`config.mk`:
```
export PLATFORM = ihp-sg13g2
export DESIGN_NAME = instr_issue_unit
export DESIGN_NICKNAME = d
export VERILOG_FILES = /design/src/rtl/proc_isa_pkg.sv /design/src/rtl/hazard_check.sv /design/src/rtl/instr_issue_unit.sv
export SDC_FILE = /design/constraint.sdc
export NUM_CORES = 1
export LEC_CHECK = 0
export BUFFER_PORTS_ARGS = -buffer_cell sg13g2_buf_4
export CAP_MARGIN = 20
export CORE_ASPECT_RATIO = 1.2
export CORE_MARGIN = 20
export CORE_UTILIZATION = 25
export CTS_CLUSTER_DIAMETER = 150
export DETAILED_ROUTE_END_ITERATION = 8
export GPL_TIMING_DRIVEN = 0
export HOLD_SLACK_MARGIN = 0.08
export SLEW_MARGIN = 20
export SYNTH_ARGS = -nofsm -noshare
export SYNTH_HDL_FRONTEND = slang
export SYNTH_SLANG_ARGS = --single-unit
```
`constraint.sdc`:
```
create_clock -name clk -period 2.4 [get_ports clk]
set_input_delay 0.36 -clock clk [delete_from_list [all_inputs] [get_ports clk]]
set_output_delay 0.36 -clock clk [all_outputs]
set_load 0.1 [all_outputs]
```
`src/rtl/proc_isa_pkg.sv`:
```
// Shared instruction-set constants for pipelined_processor and its instruction source.
// Latency: none (declarations only).
// Backpressure: n/a; field helpers are pure functions.
package proc_isa_pkg;

   localparam logic [5:0]  OP_ADD   = 6'd0;
   localparam logic [5:0]  OP_SUB   = 6'd1;
   localparam logic [5:0]  OP_LOAD  = 6'd2;
   localparam logic [5:0]  OP_NOP   = 6'h3F;
   localparam logic [31:0] NOP_WORD = 32'hFC00_0000;

   localparam int OPC_HI = 31;
   localparam int OPC_LO = 26;
   localparam int RD_HI  = 25;
   localparam int RD_LO  = 21;
   localparam int RS_HI  = 20;
   localparam int RS_LO  = 16;
   localparam int RT_HI  = 15;
   localparam int RT_LO  = 11;

   typedef enum logic [1:0] {
      ST_IDLE  = 2'd0,
      ST_ISSUE = 2'd1,
      ST_DRAIN = 2'd2
   } state_t;

   function automatic logic [5:0] f_opc(input logic [31:0] w);
      return w[OPC_HI:OPC_LO];
   endfunction

   function automatic logic [4:0] f_rd(input logic [31:0] w);
      return w[RD_HI:RD_LO];
   endfunction

   function automatic logic [4:0] f_rs(input logic [31:0] w);
      return w[RS_HI:RS_LO];
   endfunction

   function automatic logic [4:0] f_rt(input logic [31:0] w);
      return w[RT_HI:RT_LO];
   endfunction

endpackage

```
`src/rtl/hazard_check.sv`:
```
// RAW hazard detector: candidate sources vs rd of real instructions in the last HAZARD_WINDOW slots.
// Latency: hazard is combinational; the history shifts one slot per cycle when shift is high.
// Backpressure: none; the owner decides whether a slot was real (issued) or a bubble/stall.
module hazard_check
   import proc_isa_pkg::*;
#(
   parameter int HAZARD_WINDOW = 2
) (
   input  logic       clk,
   input  logic       reset,
   input  logic       clear,
   input  logic       shift,
   input  logic       slot_real,
   input  logic [4:0] slot_rd,
   input  logic [5:0] cand_opc,
   input  logic [4:0] cand_rs,
   input  logic [4:0] cand_rt,
   output logic       hazard
);

   logic [HAZARD_WINDOW-1:0] hist_vld;
   logic [4:0]               hist_rd [HAZARD_WINDOW];
   logic                     use_rs;
   logic                     use_rt;

   // Slot history: entry 0 is the most recent slot; bubbles and stalls shift in as invalid.
   always_ff @(posedge clk) begin
      if (reset || clear) begin
         hist_vld <= '0;
         for (int i = 0; i < HAZARD_WINDOW; i++) hist_rd[i] <= 5'd0;
      end else if (shift) begin
         for (int i = HAZARD_WINDOW-1; i > 0; i--) begin
            hist_vld[i] <= hist_vld[i-1];
            hist_rd[i]  <= hist_rd[i-1];
         end
         hist_vld[0] <= slot_real;
         hist_rd[0]  <= slot_rd;
      end
   end

   // Compare the candidate's live sources against every valid non-R0 producer in the window.
   always_comb begin
      use_rs = (cand_opc == OP_ADD) || (cand_opc == OP_SUB) || (cand_opc == OP_LOAD);
      use_rt = (cand_opc == OP_ADD) || (cand_opc == OP_SUB);
      hazard = 1'b0;
      for (int i = 0; i < HAZARD_WINDOW; i++) begin
         if (hist_vld[i] && (hist_rd[i] != 5'd0) &&
             ((use_rs && (hist_rd[i] == cand_rs)) || (use_rt && (hist_rd[i] == cand_rt))))
            hazard = 1'b1;
      end
   end

endmodule

```
`src/rtl/instr_issue_unit.sv`:
```
// Program-memory instruction source: issues prog_len words, then DRAIN_CYCLES NOPs, then pulses done.
// Latency: start at edge N puts mem[0] on instruction_out after edge N+1; all outputs registered.
// Backpressure: stall holds pc and issues a NOP; HAZARD_BUBBLE_EN adds RAW hazard bubbles.
module instr_issue_unit
   import proc_isa_pkg::*;
#(
   parameter int DEPTH        = 16,
   parameter int AW           = 4,
   parameter int DRAIN_CYCLES = 4
`ifdef HAZARD_BUBBLE_EN
   ,
   parameter int HAZARD_WINDOW = 2
`endif
) (
   input  logic          clk,
   input  logic          reset,
   input  logic          load_en,
   input  logic [AW-1:0] load_addr,
   input  logic [31:0]   load_data,
   input  logic [AW:0]   prog_len,
   input  logic          start,
   input  logic          stall,
   output logic [31:0]   instruction_out,
   output logic          issue_valid,
   output logic          busy,
   output logic          done,
   output logic [15:0]   bubble_count
);

   localparam int          DW      = $clog2(DRAIN_CYCLES + 1);
   localparam logic [AW:0] DEPTH_L = (AW+1)'(DEPTH);
   localparam logic [DW-1:0] DC_L  = DW'(DRAIN_CYCLES);

   state_t        state;
   logic [AW-1:0] pc;
   logic [AW:0]   len_q;
   logic [DW-1:0] dcnt;
   logic [31:0]   mem [DEPTH];
   logic [31:0]   fetch_word;
   logic [AW:0]   len_in;
   logic          last_idx;
   logic          hazard;

   assign fetch_word = mem[pc];
   assign len_in     = (prog_len > DEPTH_L) ? DEPTH_L : prog_len;
   assign last_idx   = (({1'b0, pc} + {{AW{1'b0}}, 1'b1}) == len_q);
   assign busy       = (state != ST_IDLE);

   // Program memory: writable only while idle, never reset.
   always_ff @(posedge clk) begin
      if (load_en && (state == ST_IDLE)) mem[load_addr] <= load_data;
   end

   // Issue FSM with registered instruction/valid/done outputs.
   always_ff @(posedge clk) begin
      if (reset) begin
         state           <= ST_IDLE;
         pc              <= '0;
         len_q           <= '0;
         dcnt            <= '0;
         instruction_out <= NOP_WORD;
         issue_valid     <= 1'b0;
         done            <= 1'b0;
      end else begin
         instruction_out <= NOP_WORD;
         issue_valid     <= 1'b0;
         done            <= 1'b0;
         case (state)
            ST_IDLE: begin
               if (start) begin
                  if (len_in != '0) begin
                     state <= ST_ISSUE;
                     pc    <= '0;
                     len_q <= len_in;
                  end else begin
                     done <= 1'b1;
                  end
               end
            end
            ST_ISSUE: begin
               if (!stall && !hazard) begin
                  instruction_out <= fetch_word;
                  issue_valid     <= 1'b1;
                  if (last_idx) begin
                     state <= ST_DRAIN;
                     dcnt  <= '0;
                  end else begin
                     pc <= pc + 1'b1;
                  end
               end
            end
            ST_DRAIN: begin
               // The state lingers one extra cycle so busy stays high through the done cycle.
               if (dcnt == DC_L) begin
                  state <= ST_IDLE;
                  dcnt  <= '0;
                  pc    <= '0;
               end else begin
                  dcnt <= dcnt + 1'b1;
                  done <= (dcnt == DC_L - 1'b1);
               end
            end
            default: state <= ST_IDLE;
         endcase
      end
   end

`ifdef HAZARD_BUBBLE_EN
   logic [15:0] bub_q;
   logic        slot_real;

   assign slot_real    = !stall && !hazard;
   assign bubble_count = bub_q;

   hazard_check #(
      .HAZARD_WINDOW(HAZARD_WINDOW)
   ) u_hazard (
      .clk       (clk),
      .reset     (reset),
      .clear     (state == ST_IDLE),
      .shift     (state == ST_ISSUE),
      .slot_real (slot_real),
      .slot_rd   (f_rd(fetch_word)),
      .cand_opc  (f_opc(fetch_word)),
      .cand_rs   (f_rs(fetch_word)),
      .cand_rt   (f_rt(fetch_word)),
      .hazard    (hazard)
   );

   // Bubble counter: cleared on a real start, counts only unstalled hazard slots, saturates.
   always_ff @(posedge clk) begin
      if (reset) begin
         bub_q <= '0;
      end else if ((state == ST_IDLE) && start && (len_in != '0)) begin
         bub_q <= '0;
      end else if ((state == ST_ISSUE) && !stall && hazard && (bub_q != 16'hFFFF)) begin
         bub_q <= bub_q + 16'd1;
      end
   end
`else
   assign hazard       = 1'b0;
   assign bubble_count = 16'd0;
`endif

endmodule

```
# Yosys cells after proc, flatten, opt, wreduce, memory -nomap -nowiden

Memories as Yosys holds them, arrays and structs flattened. A register that Yosys moved wholly into a read port is not among the register bits.
Cells that the tools add are included.

Output and inout port bits: 51
Input port bits: 46
Memory bits (writable): 512
Logic and storage cells: 59
Register bits: 16
Memories: 1

Magnitude comparators: 1
Bitwise gates (word level): 1
Add/sub/neg operators: 3
Eq/ne operators: 11
Muxes and demuxes: 24
Reductions and logical operators: 12

Memories:

| name | depth | bits a word | read ports | clocked after Yosys merged registers in | wr ports | line                   | RTL |
|---|---|---|---|---|---|---|---|
| mem  | 16    | 32          | 1          | 1                                       | 1        | instr_issue_unit.sv:38 | `logic [31:0] mem [DEPTH];` |

Operators with widths:

| kind                                                            | count |
|---|---|
| 4-bit 2-to-1 mux                                                | 5 |
| 4-bit case mux with 3 select lines                              | 1 |
| 2-bit 2-to-1 mux                                                | 5 |
| 2-bit inequality test, second input constant                    | 5 |
| 3-bit 2-to-1 mux                                                | 3 |
| 1-bit 2-to-1 mux                                                | 6 |
| 2-bit case mux with 3 select lines                              | 1 |
| 3-bit case mux with 2 select lines                              | 1 |
| 3-bit AND reduction                                             | 2 |
| 6-bit AND reduction                                             | 1 |
| 4-bit by 1-bit adder with 5-bit output, second input constant   | 1 |
| 5-bit == test                                                   | 1 |
| 5-bit > comparator, second input constant                       | 1 |
| 5-bit 2-to-1 mux                                                | 1 |
| 5-bit AND reduction                                             | 1 |
| 5-bit nonzero test                                              | 1 |
| 4-bit by 1-bit adder with 4-bit output, second input constant   | 1 |
| 2-bit nonzero test                                              | 2 |
| 3-bit by 1-bit adder with 3-bit output, second input constant   | 1 |
| 3-bit by 2-bit == test with 1-bit output, second input constant | 1 |
| 3-bit == test, second input constant                            | 1 |
| 3-bit nonzero test                                              | 1 |
| 3-bit OR reduction                                              | 1 |
| 2-bit by 1-bit == test with 1-bit output, second input constant | 1 |
| other kinds (7)                                                 | 7 |

# Depth between registers and ports, before layout

Gate-level depths: netlist of the first run.

Word-level depth: 6
Gate-level depth with buffers: 10
Depth with buffers taken out: 5

# Worst setup path before layout of the first run

Ideal clock, no wire load.

Path kind: input -> register
Start: in load_addr[2]
End: mem mem[8][10]
Setup time: 122 ps
Path buffers: 4
Data required time: 2,278 ps
Stages on the path: 7
Path slack: 1,184 ps
Arrival: 1,094 ps
Cell sequence: buf_1 -> or3_1 -> buf_2 -> nor3_2 -> buf_8 -> buf_8 -> mux2_1

RTL lines:

| item               | line                   | RTL |
|---|---|---|
| start: declaration | instr_issue_unit.sv:18 | `input logic [AW-1:0] load_addr,` |
| end: declaration   | instr_issue_unit.sv:38 |  |

Straight into the memory's write port.

==> summary.md, run 1 <==
The flow ran to the end, but the final reports show violations. The checks that failed: fanout limit. Summed over all cells, the static leakage comes to 8560 nW. For the detailed-router iteration count before antenna repair, the log shows 4. For the count of yosys warnings during synthesis, the log shows 1. The H-tree generated during clock tree synthesis spans 4 levels. The tools report the root buffer cell as buf_16. The tool flagged a number of max-cap violations equal to 0.

The post-route clock period utilization is 0.920, and the layout net count is 2499. The tools report the placement row count as 125. The final layout contains routed wiring with a total length of 103000 um.

STA classifies the critical path startpoint as a register. Input and output buffers added on the ports amount to 44. Synthesis inferred 560 register bits. Summed over all nets, the half-perimeter wirelength after detailed placement is 76900 um.

The area share of the largest cell type after synthesis works out to 0.579. The tools report the sum of negative setup slack as 0 ns. The logs give 143000 um for the first-pass GRT wire length and 1622 for the synthesized instance count. The run gives 15800 as the number of global-route vias before repair. TritonCTS built the clock tree. The run gives 0 as the number of nets with antenna violations after routing.

The clock passes through at most 3 buffers. The hold violation total from the final report is 0, and the shortest clock period the worst path allows after layout is 2.21 ns. The starting density of the core was 0.253; the highest net fanout along the worst path was 8.

Among all flip-flop cells after synthesis, the most frequent one is dfrbpq_1. The die covers 0.226 mm^2. Class of the most critical setup path: register to register. For the worst setup path, the data required time is 2.53 ns. The sequential fraction of the synthesis area came out at 0.579.

After detailed routing, the average wire length per cell comes to 41.7 um. Averaged over all synthesized cells, the footprint is 29.2 um^2. Setup violations remaining at the end of the flow were counted as 0. In this run, post-CTS hold repair placed 0 buffers. The later pin in the worst-skew pair is clocked with a latency of 0.34 ns. After detailed placement, the design holds a cell count of 2363.

Setup repair after global routing left no endpoint under its margin. The run gives 0.712 as the worst slew margin relative to its limit. The run gives 0.00851 ns as the worst clock skew. In this run the count of I/O pins placed on the die edge is 97. For this run, design rule violations remaining after detail routing come to 0. The peak supply drop is 34600 uV. The path class of the tightest hold or removal check is primary input to register. The worst hold slack came out at 0.207 ns. The clock-pin slew of the registers on the worst-case setup and hold paths is 0.03 ns. The inserted tap cell count is 0. The routability congestion estimate from global placement is 0.460.

The run gives 88 as the clock buffer count from CTS. In the post-synthesis netlist, the biggest area contributors are dfrbpq_1 (58%), mux2_1 (20%), mux4_1 (13%). The routed layout has 14800 vias. The final non-filler cell total was 2463; the power per cell area was 479 mW/mm^2. The logs give 0 for the number of max-slew violations in the final report and 0.307 for the post-layout utilization of the core. The first routing iteration left 695 violations. Entering global routing, the biggest net connects 17 pins. The residual overflow from global routing is 0, and the initial antenna violation count is 3. The slew at the pin closest to its max-slew limit is 0.723 ns.

Synthesis-to-layout area growth: 21.4%. Power comes to 27.5 mW. The share of final-layout standard cells stronger than drive strength 1 was 0.106; the number of different library cells in the post-synthesis netlist was 36. The tree built by TritonCTS fans out to 560 sinks. Counting instances in the post-synthesis netlist gives the leading cell types as dfrbpq_1 (560), mux2_1 (521), mux4_1 (156), buf_1 (106), buf_8 (52). The average vias per placed instance came out at 6.00.

Max-fanout violation count: 1. The width of the chip was 437 um; the arrival time reported for the critical path endpoint was 2.34 ns. The tools report the category of the worst setup path capture point as a register.

The mapped netlist covers 0.0474 mm^2. The run gives 11700 as the final-layout fill cell count. The most numerous cell in the Yosys netlist was dfrbpq_1. The die is 517 um tall.

The run gives 0.0585 as the combined global-route utilization of all metal layers. Based on the critical path, the design can be clocked at up to 453 MHz. Of all cell types, the one taking the most synthesized area is dfrbpq_1. The core region is 0.188 mm^2.
==> cells by family (layout without fill, tap and decap cells) <==
| kind of cell | after synthesis | count (layout) | synth area share |
|---|---|---|---|
| compound gates | 33 | 33 | 0.00712 |
| buf+inv | 222 | 488 | 0.0630 |
| xor+xnor | 2 | 2 | 0.000613 |
| flops | 560 | 560 | 0.579 |
| mux | 677 | 677 | 0.325 |
| other cells | 2 | 577 | 0.000306 |
| simple gates | 126 | 126 | 0.0249 |
==> layer usage <==
layer	GRT usage	routed length, um
Metal5	0	56
Metal4	0	1640
Metal3	0.0931	45100
Metal2	0.146	55700
==> repair_timing <==
| item | 4_1_cts | 5_1_grt |
|---|---|---|
| resized for setup | 3 | 2 |
| setup endpoints to repair | 21 | 4 |
| setup buffers | 0 | 0 |
| endpoints found under the hold margin | 0 | 0 |
==> worst paths after layout <==
check,from,to,slack [ns],depth (start not counted)
worst min-delay path,prog_len[4],len_q[4],0.21,3
worst min register to register,dcnt[2],dcnt[2],0.30,2
worst max-delay path,pc[0],instruction_out[0],0.19,9
worst max register to register,pc[0],instruction_out[0],0.19,9
==> through the flow <==
| stage | area (um^2) | setup slack, ns |
|---|---|---|
| final | 57500 | 0.191 |
| after global routing | 57500 | 0.0344 |
| after CTS | 57500 | 0.0538 |
| after detailed placement | 53100 | -0.250 |
| after global placement | 52200 | 0.600 |
| after floorplan | 51500 | 1.18 |
==> registers in the layout, indices dropped and copies added, names as in the netlist <==
register and cells:
done 1, issue_valid 1, mem 512, len_q 5, state 2, instruction_out 32
dcnt 3, pc 4
==> critical path, stage by stage (launching register included) <==
cell and delay (ns):
dfrbpq_1 0.17, buf_2 0.09, buf_8 0.07, buf_1 0.19, buf_4 0.22, buf_8 0.11
buf_1 0.45, mux4_1 0.30, mux4_1 0.16, nor2b_1 0.25
==> layout by cell type, fill, tap and decap left out, drive strengths merged, types with 3 or more instances in the layout <==
cell type and instances:
mux4 156, dfrbpq 560, or2 7, inv 12
tiehi 560, mux2 521, nand4 5, a21oi 12
nand2 22, nor2b 27, nor3 8, nor2 20
nand3b 4, tielo 16, and3 5, o21ai 14
nand2b 9, or4 4, a221oi 5, buf 476
and2 3, nand3 9
==> where the power goes <==
group / total, mW / internal [mW] / switching (mW)
clock network: 8.84 / 5.87 / 2.96
logic: 2.68 / 1.75 / 0.929
registers: 16.0 / 15.3 / 0.683
==> cell type report <==
class | count | area, um^2 | area share
Sequential cell | 560 | 27400 | 0.477
Multi-Input combinational cell | 838 | 16900 | 0.295
Clock buffer | 97 | 4400 | 0.0765
Tie cell | 576 | 4180 | 0.0727
Buffer | 212 | 2930 | 0.0510
Timing Repair Buffer | 167 | 1540 | 0.0268
Inverter | 10 | 54.4 | 0.000946
Clock inverter | 2 | 21.8 | 0.000379
Antenna cell | 1 | 5.44 | 0.0000946
No activity file was read; power rests on OpenSTA's default activity.
==> inputs of run 2 (changes only) <==
Settings changed: ABC_AREA from default to 1.
Clock period 2.4 ns to 2.6 ns, I/O delays scaled along.
==> summary.md, run 2 <==
The total number of vias came out at 24600 (+66%). The mean area per synthesized cell works out to 17.1 um^2 (-41%). The class of the most critical setup path was register to register. The logs give 1 (unchanged) for the max-fanout violation count and 0.07 ns (-0.12 ns) for the register-to-register path setup slack. For the routability congestion estimate from global placement, the log shows 0.501 (+8.9%). Sorting the synthesized cells by area gives the leading types as dfrbpq_1 (57%), o21ai_1 (11%), nand2_1 (9.3%).

The antenna diode count is 0 (-1), and the slew at the pin closest to its max-slew limit is 0.539 ns (-0.185 ns). The register with the most flip-flops in the final layout is mem. Net switching power figure: 5.74 mW (+25%).

The worst hold path belongs to the class primary input to register. The flow ran to the end, but the final reports show violations. The logs give 0 (unchanged) for the setup violation total in the final timing report and 560 (unchanged) for the number of clock sinks seen by CTS.

The run gives 12400 (+6.0%) as the final-layout fill cell count. The number of setup buffers added after CTS was 0 (unchanged); the total leakage power was 8510 nW (-0.61%). For the combinational share of power, the log shows 0.135 (+0.038). The combined global-route utilization of all metal layers was 0.0902 (+0.0317).

The run gives 0 ns (unchanged) as the sum of negative setup slack. The inserted tap cell count is 0 (unchanged), and the port buffer count is 78 (+77%). The clock buffer count from CTS came out at 87 (-1.1%). The category of the worst setup path capture point was a register. The half-perimeter wire length of the detailed placement result is 129000 um (+68%), and the starting density of the core is 0.252 (-0.000785).

The startpoint of the lowest-slack hold path was prog_len[0]. In the layout the commonest cells are nand2_1 (614), o21ai_1 (567), dfrbpq_1 (560), tiehi (560), buf_1 (317). The worst slew margin relative to its limit was 0.785 (+0.0736); the switching part of the total was 0.216 (+0.0497). The number of gates given a new drive strength after cts is 8 (+5). The synthesized flop and latch total was 560 (unchanged); the count of yosys warnings during synthesis was 1 (unchanged). The cell depth of the worst hold path is 3 (unchanged).

The shortest clock period the worst path allows after layout was 2.53 ns (+0.316 ns); the count of hold-fix buffers inserted at cts was 0 (unchanged). The run gives 0.0748 ns (-0.116 ns) as the worst path setup slack after routing. Leaving out fill and tap cells, the most frequent cell in the layout is nand2_1. Average wire per standard cell: 43.0 um (+3.2%). Area share of the largest cell type after synthesis: 0.574 (-0.00556).

The path with the worst hold slack has its endpoint at len_q[0]. The run gives 3 (unchanged) as the clock tree buffer depth. The logs give 0.36 ns (+0.02 ns) for the clock network latency to the later pin of the worst-skew pair and 2 (-1) for the initial antenna violation count. The floorplan core area is 0.190 mm^2 (+1.3%).

The share of final-layout standard cells stronger than drive strength 1 works out to 0.101 (-0.00474). The tools report the synthesized instance count as 2794 (+72%). Worst-path cell with the longest stage delay: buf_1. The clock-pin slew of the registers on the worst-case setup and hold paths is 0.03 ns (about the same), and the design internal power is 20.8 mW (-9.2%). The share of total power in sequential cells is 0.557 (-0.024), and the number of violations reported at the end of detailed-routing iteration 0 is 2689 (+290%). Counting instances in the post-synthesis netlist gives the leading cell types as nand2_1 (614), o21ai_1 (567), dfrbpq_1 (560), nand3_1 (248), nand2b_1 (197).

The overall die height works out to 519 um (+0.45%). The count of max-cap constraint violations came out at 0 (unchanged). The number of max-slew violations in the final report was 0 (unchanged); the highest net fanout along the worst path was 8 (unchanged). The logs give 126 (+0.80%) for the placement row count and 2.71 ns (+0.37 ns) for the arrival time reported for the critical path endpoint. nand2_1 is the most common cell in the netlist.

For the number of global-route vias before repair, the log shows 23200 (+47%). The worst setup path is launched from a register. The signal on the critical path passes through buf_16 > buf_1 > buf_2 > buf_1 > buf_1 > buf_2 > nand2b_1 > nand3_1 > nand3_1 > o21ai_1 > a21oi_1. The number of nets with antenna violations after routing was 0 (unchanged). The worst clock skew was 0.0169 ns (+0.00839 ns). The routed length on Metal4 came out at 21600 um (+1200%). Startpoint of the most critical register-to-register path: pc[0]. The sequential fraction of the synthesis area is 0.574 (-0.00556).

The area growth from synthesis to layout is 24.0%. TritonCTS built the clock tree. Highest cell delay on the worst timing path: 0.32 ns (-0.13 ns). The routed wire length on Metal3 was 69800 um (+55%).

The average vias per placed instance is 6.49 (+8.2%), and the area of the mapped netlist is 0.0478 mm^2 (+0.97%). The most common cell type on the critical path is buf_1. The post-route clock period utilization is 0.971 (+0.0509). Detailed-router iteration count before antenna repair: 5 (+1). The area of the die was 0.228 mm^2 (+0.89%).

In this run the critical register-to-register path is captured at instruction_out[15]. The tools report the peak supply drop as 16400 uV (-53%). The run gives 218000 um (+53%) as the first-pass GRT wire length. Setup repair after global routing left no endpoint under its margin. The largest net degree at the start of global routing was 17 (unchanged); the number of top-level pins was 97 (unchanged). The worst slack at placement came out at -0.171 ns (+0.0792 ns).

The H-tree depth was 4 (unchanged); the depth of the worst register-to-register path was 11 (+2). The number of different library cells in the post-synthesis netlist came out at 30 (-17%). The final wirelength was 163000 um (+58%). The most used flip-flop cell after synthesis is dfrbpq_1. The final reports fail on fanout limit. In the final layout, the registers with the most flip-flops are mem x512, instruction_out x32, len_q x5. The residual overflow from global routing is 0 (unchanged). The number of flip-flops under the largest register name was 512 (unchanged); the hold violation total from the final report was 0 (unchanged).

The tools report the root buffer cell as buf_16. The required time of the critical path is 2.78 ns (+0.25 ns). The width of the chip came out at 439 um (+0.44%). dfrbpq_1 takes more of the synthesized area than any other cell. The power per cell area is 448 mW/mm^2 (-6.4%). Achievable clock frequency: 396 MHz (-13%). The tools report the total routed wire length on the Metal2 layer as 70100 um (+26%). The run gives 0 (unchanged) as the number of design rule violations left after detail routing. The part of the total power dissipated in the clock network is 0.308 (-0.013). The layout net count was 3820 (+53%).
## run 2: changes by cell type after synthesis, moves of 51 or more
cell	before	now
mux4_1	156	0
a21oi_1	11	122
nand2b_1	9	197
mux2_1	521	1
o21ai_1	14	567
nand2_1	21	614
inv_1	10	61
nand3_1	9	248
## run 2: worst max path at each step
stage	from	endpoint	slack (ns)	depth (start not counted)
after floorplan	state[0]	mem[4][10]	1.39	11
after global placement	pc[1]	instruction_out[21]	0.58	9
after detailed placement	pc[1]	instruction_out[18]	-0.17	12
after CTS	pc[0]	instruction_out[15]	0.02	11
after global routing	pc[1]	instruction_out[1]	0.006	12
final	pc[0]	instruction_out[15]	0.07	11
## run 2: final cells by class
class | count | area (um^2) | area share
buffer | 263 | 3600 | 0.0607
clock buffer | 97 | 4400 | 0.0742
inverter | 64 | 357 | 0.00602
multi-input combinational | 1905 | 16400 | 0.277
sequential | 560 | 27400 | 0.462
tie | 576 | 4180 | 0.0705
timing repair buffer | 317 | 2930 | 0.0493
## run 2: kinds of logic (layout without fill, tap and decap cells)
group,count (synthesis),after routing,share of synthesized area
DFF,560,560,0.574
buffers and inverters,327,741,0.0827
other,2,576,0.000303
xor gates and xnor gates,4,4,0.00121
muxes,1,1,0.000379
AOI/OAI and AO/OA,767,767,0.151
and+or+nand+nor,1133,1133,0.191
## run 2: metrics by stage
stage	cells	hold slack, ns	power [mW]	area [um^2]	utilization
after floorplan	3368	0.265	16.8	52000	-
after global placement	3446	0.275	17.9	53100	0.280
after detailed placement	3684	0.278	18.3	54900	0.289
after CTS	3781	0.167	26.4	59300	0.312
after global routing	3782	0.163	27.3	59300	0.312
final	3782	0.242	26.6	59300	0.312
## run 2: metal layers
metal / track usage / up-vias / share of wire
Metal1: - / 11300 / -
Metal2: 0.202 / 11700 / 0.43
Metal3: 0.142 / 1518 / 0.43
Metal4: 0.0243 / 92 / 0.13
Metal5: 0.000560 / - / 0.0066
## run 2: power by group through the flow
| stage | logic [mW] | clock network (mW) | registers (mW) |
|---|---|---|---|
| after floorplan | 2.12 | 0 | 14.7 |
| after global placement | 3.14 | 0 | 14.8 |
| after detailed placement | 3.44 | 0 | 14.9 |
| after CTS | 3.47 | 8.16 | 14.8 |
| after global routing | 3.89 | 8.48 | 14.9 |
| final | 3.58 | 8.20 | 14.8 |
## run 2: worst max-delay path, delay by kind of cell (launching register included)
kind	cells	cell delay, ns
simple gates	3	0.37
flops	1	0.21
compound gates	2	0.33
buf+inv	6	1.45
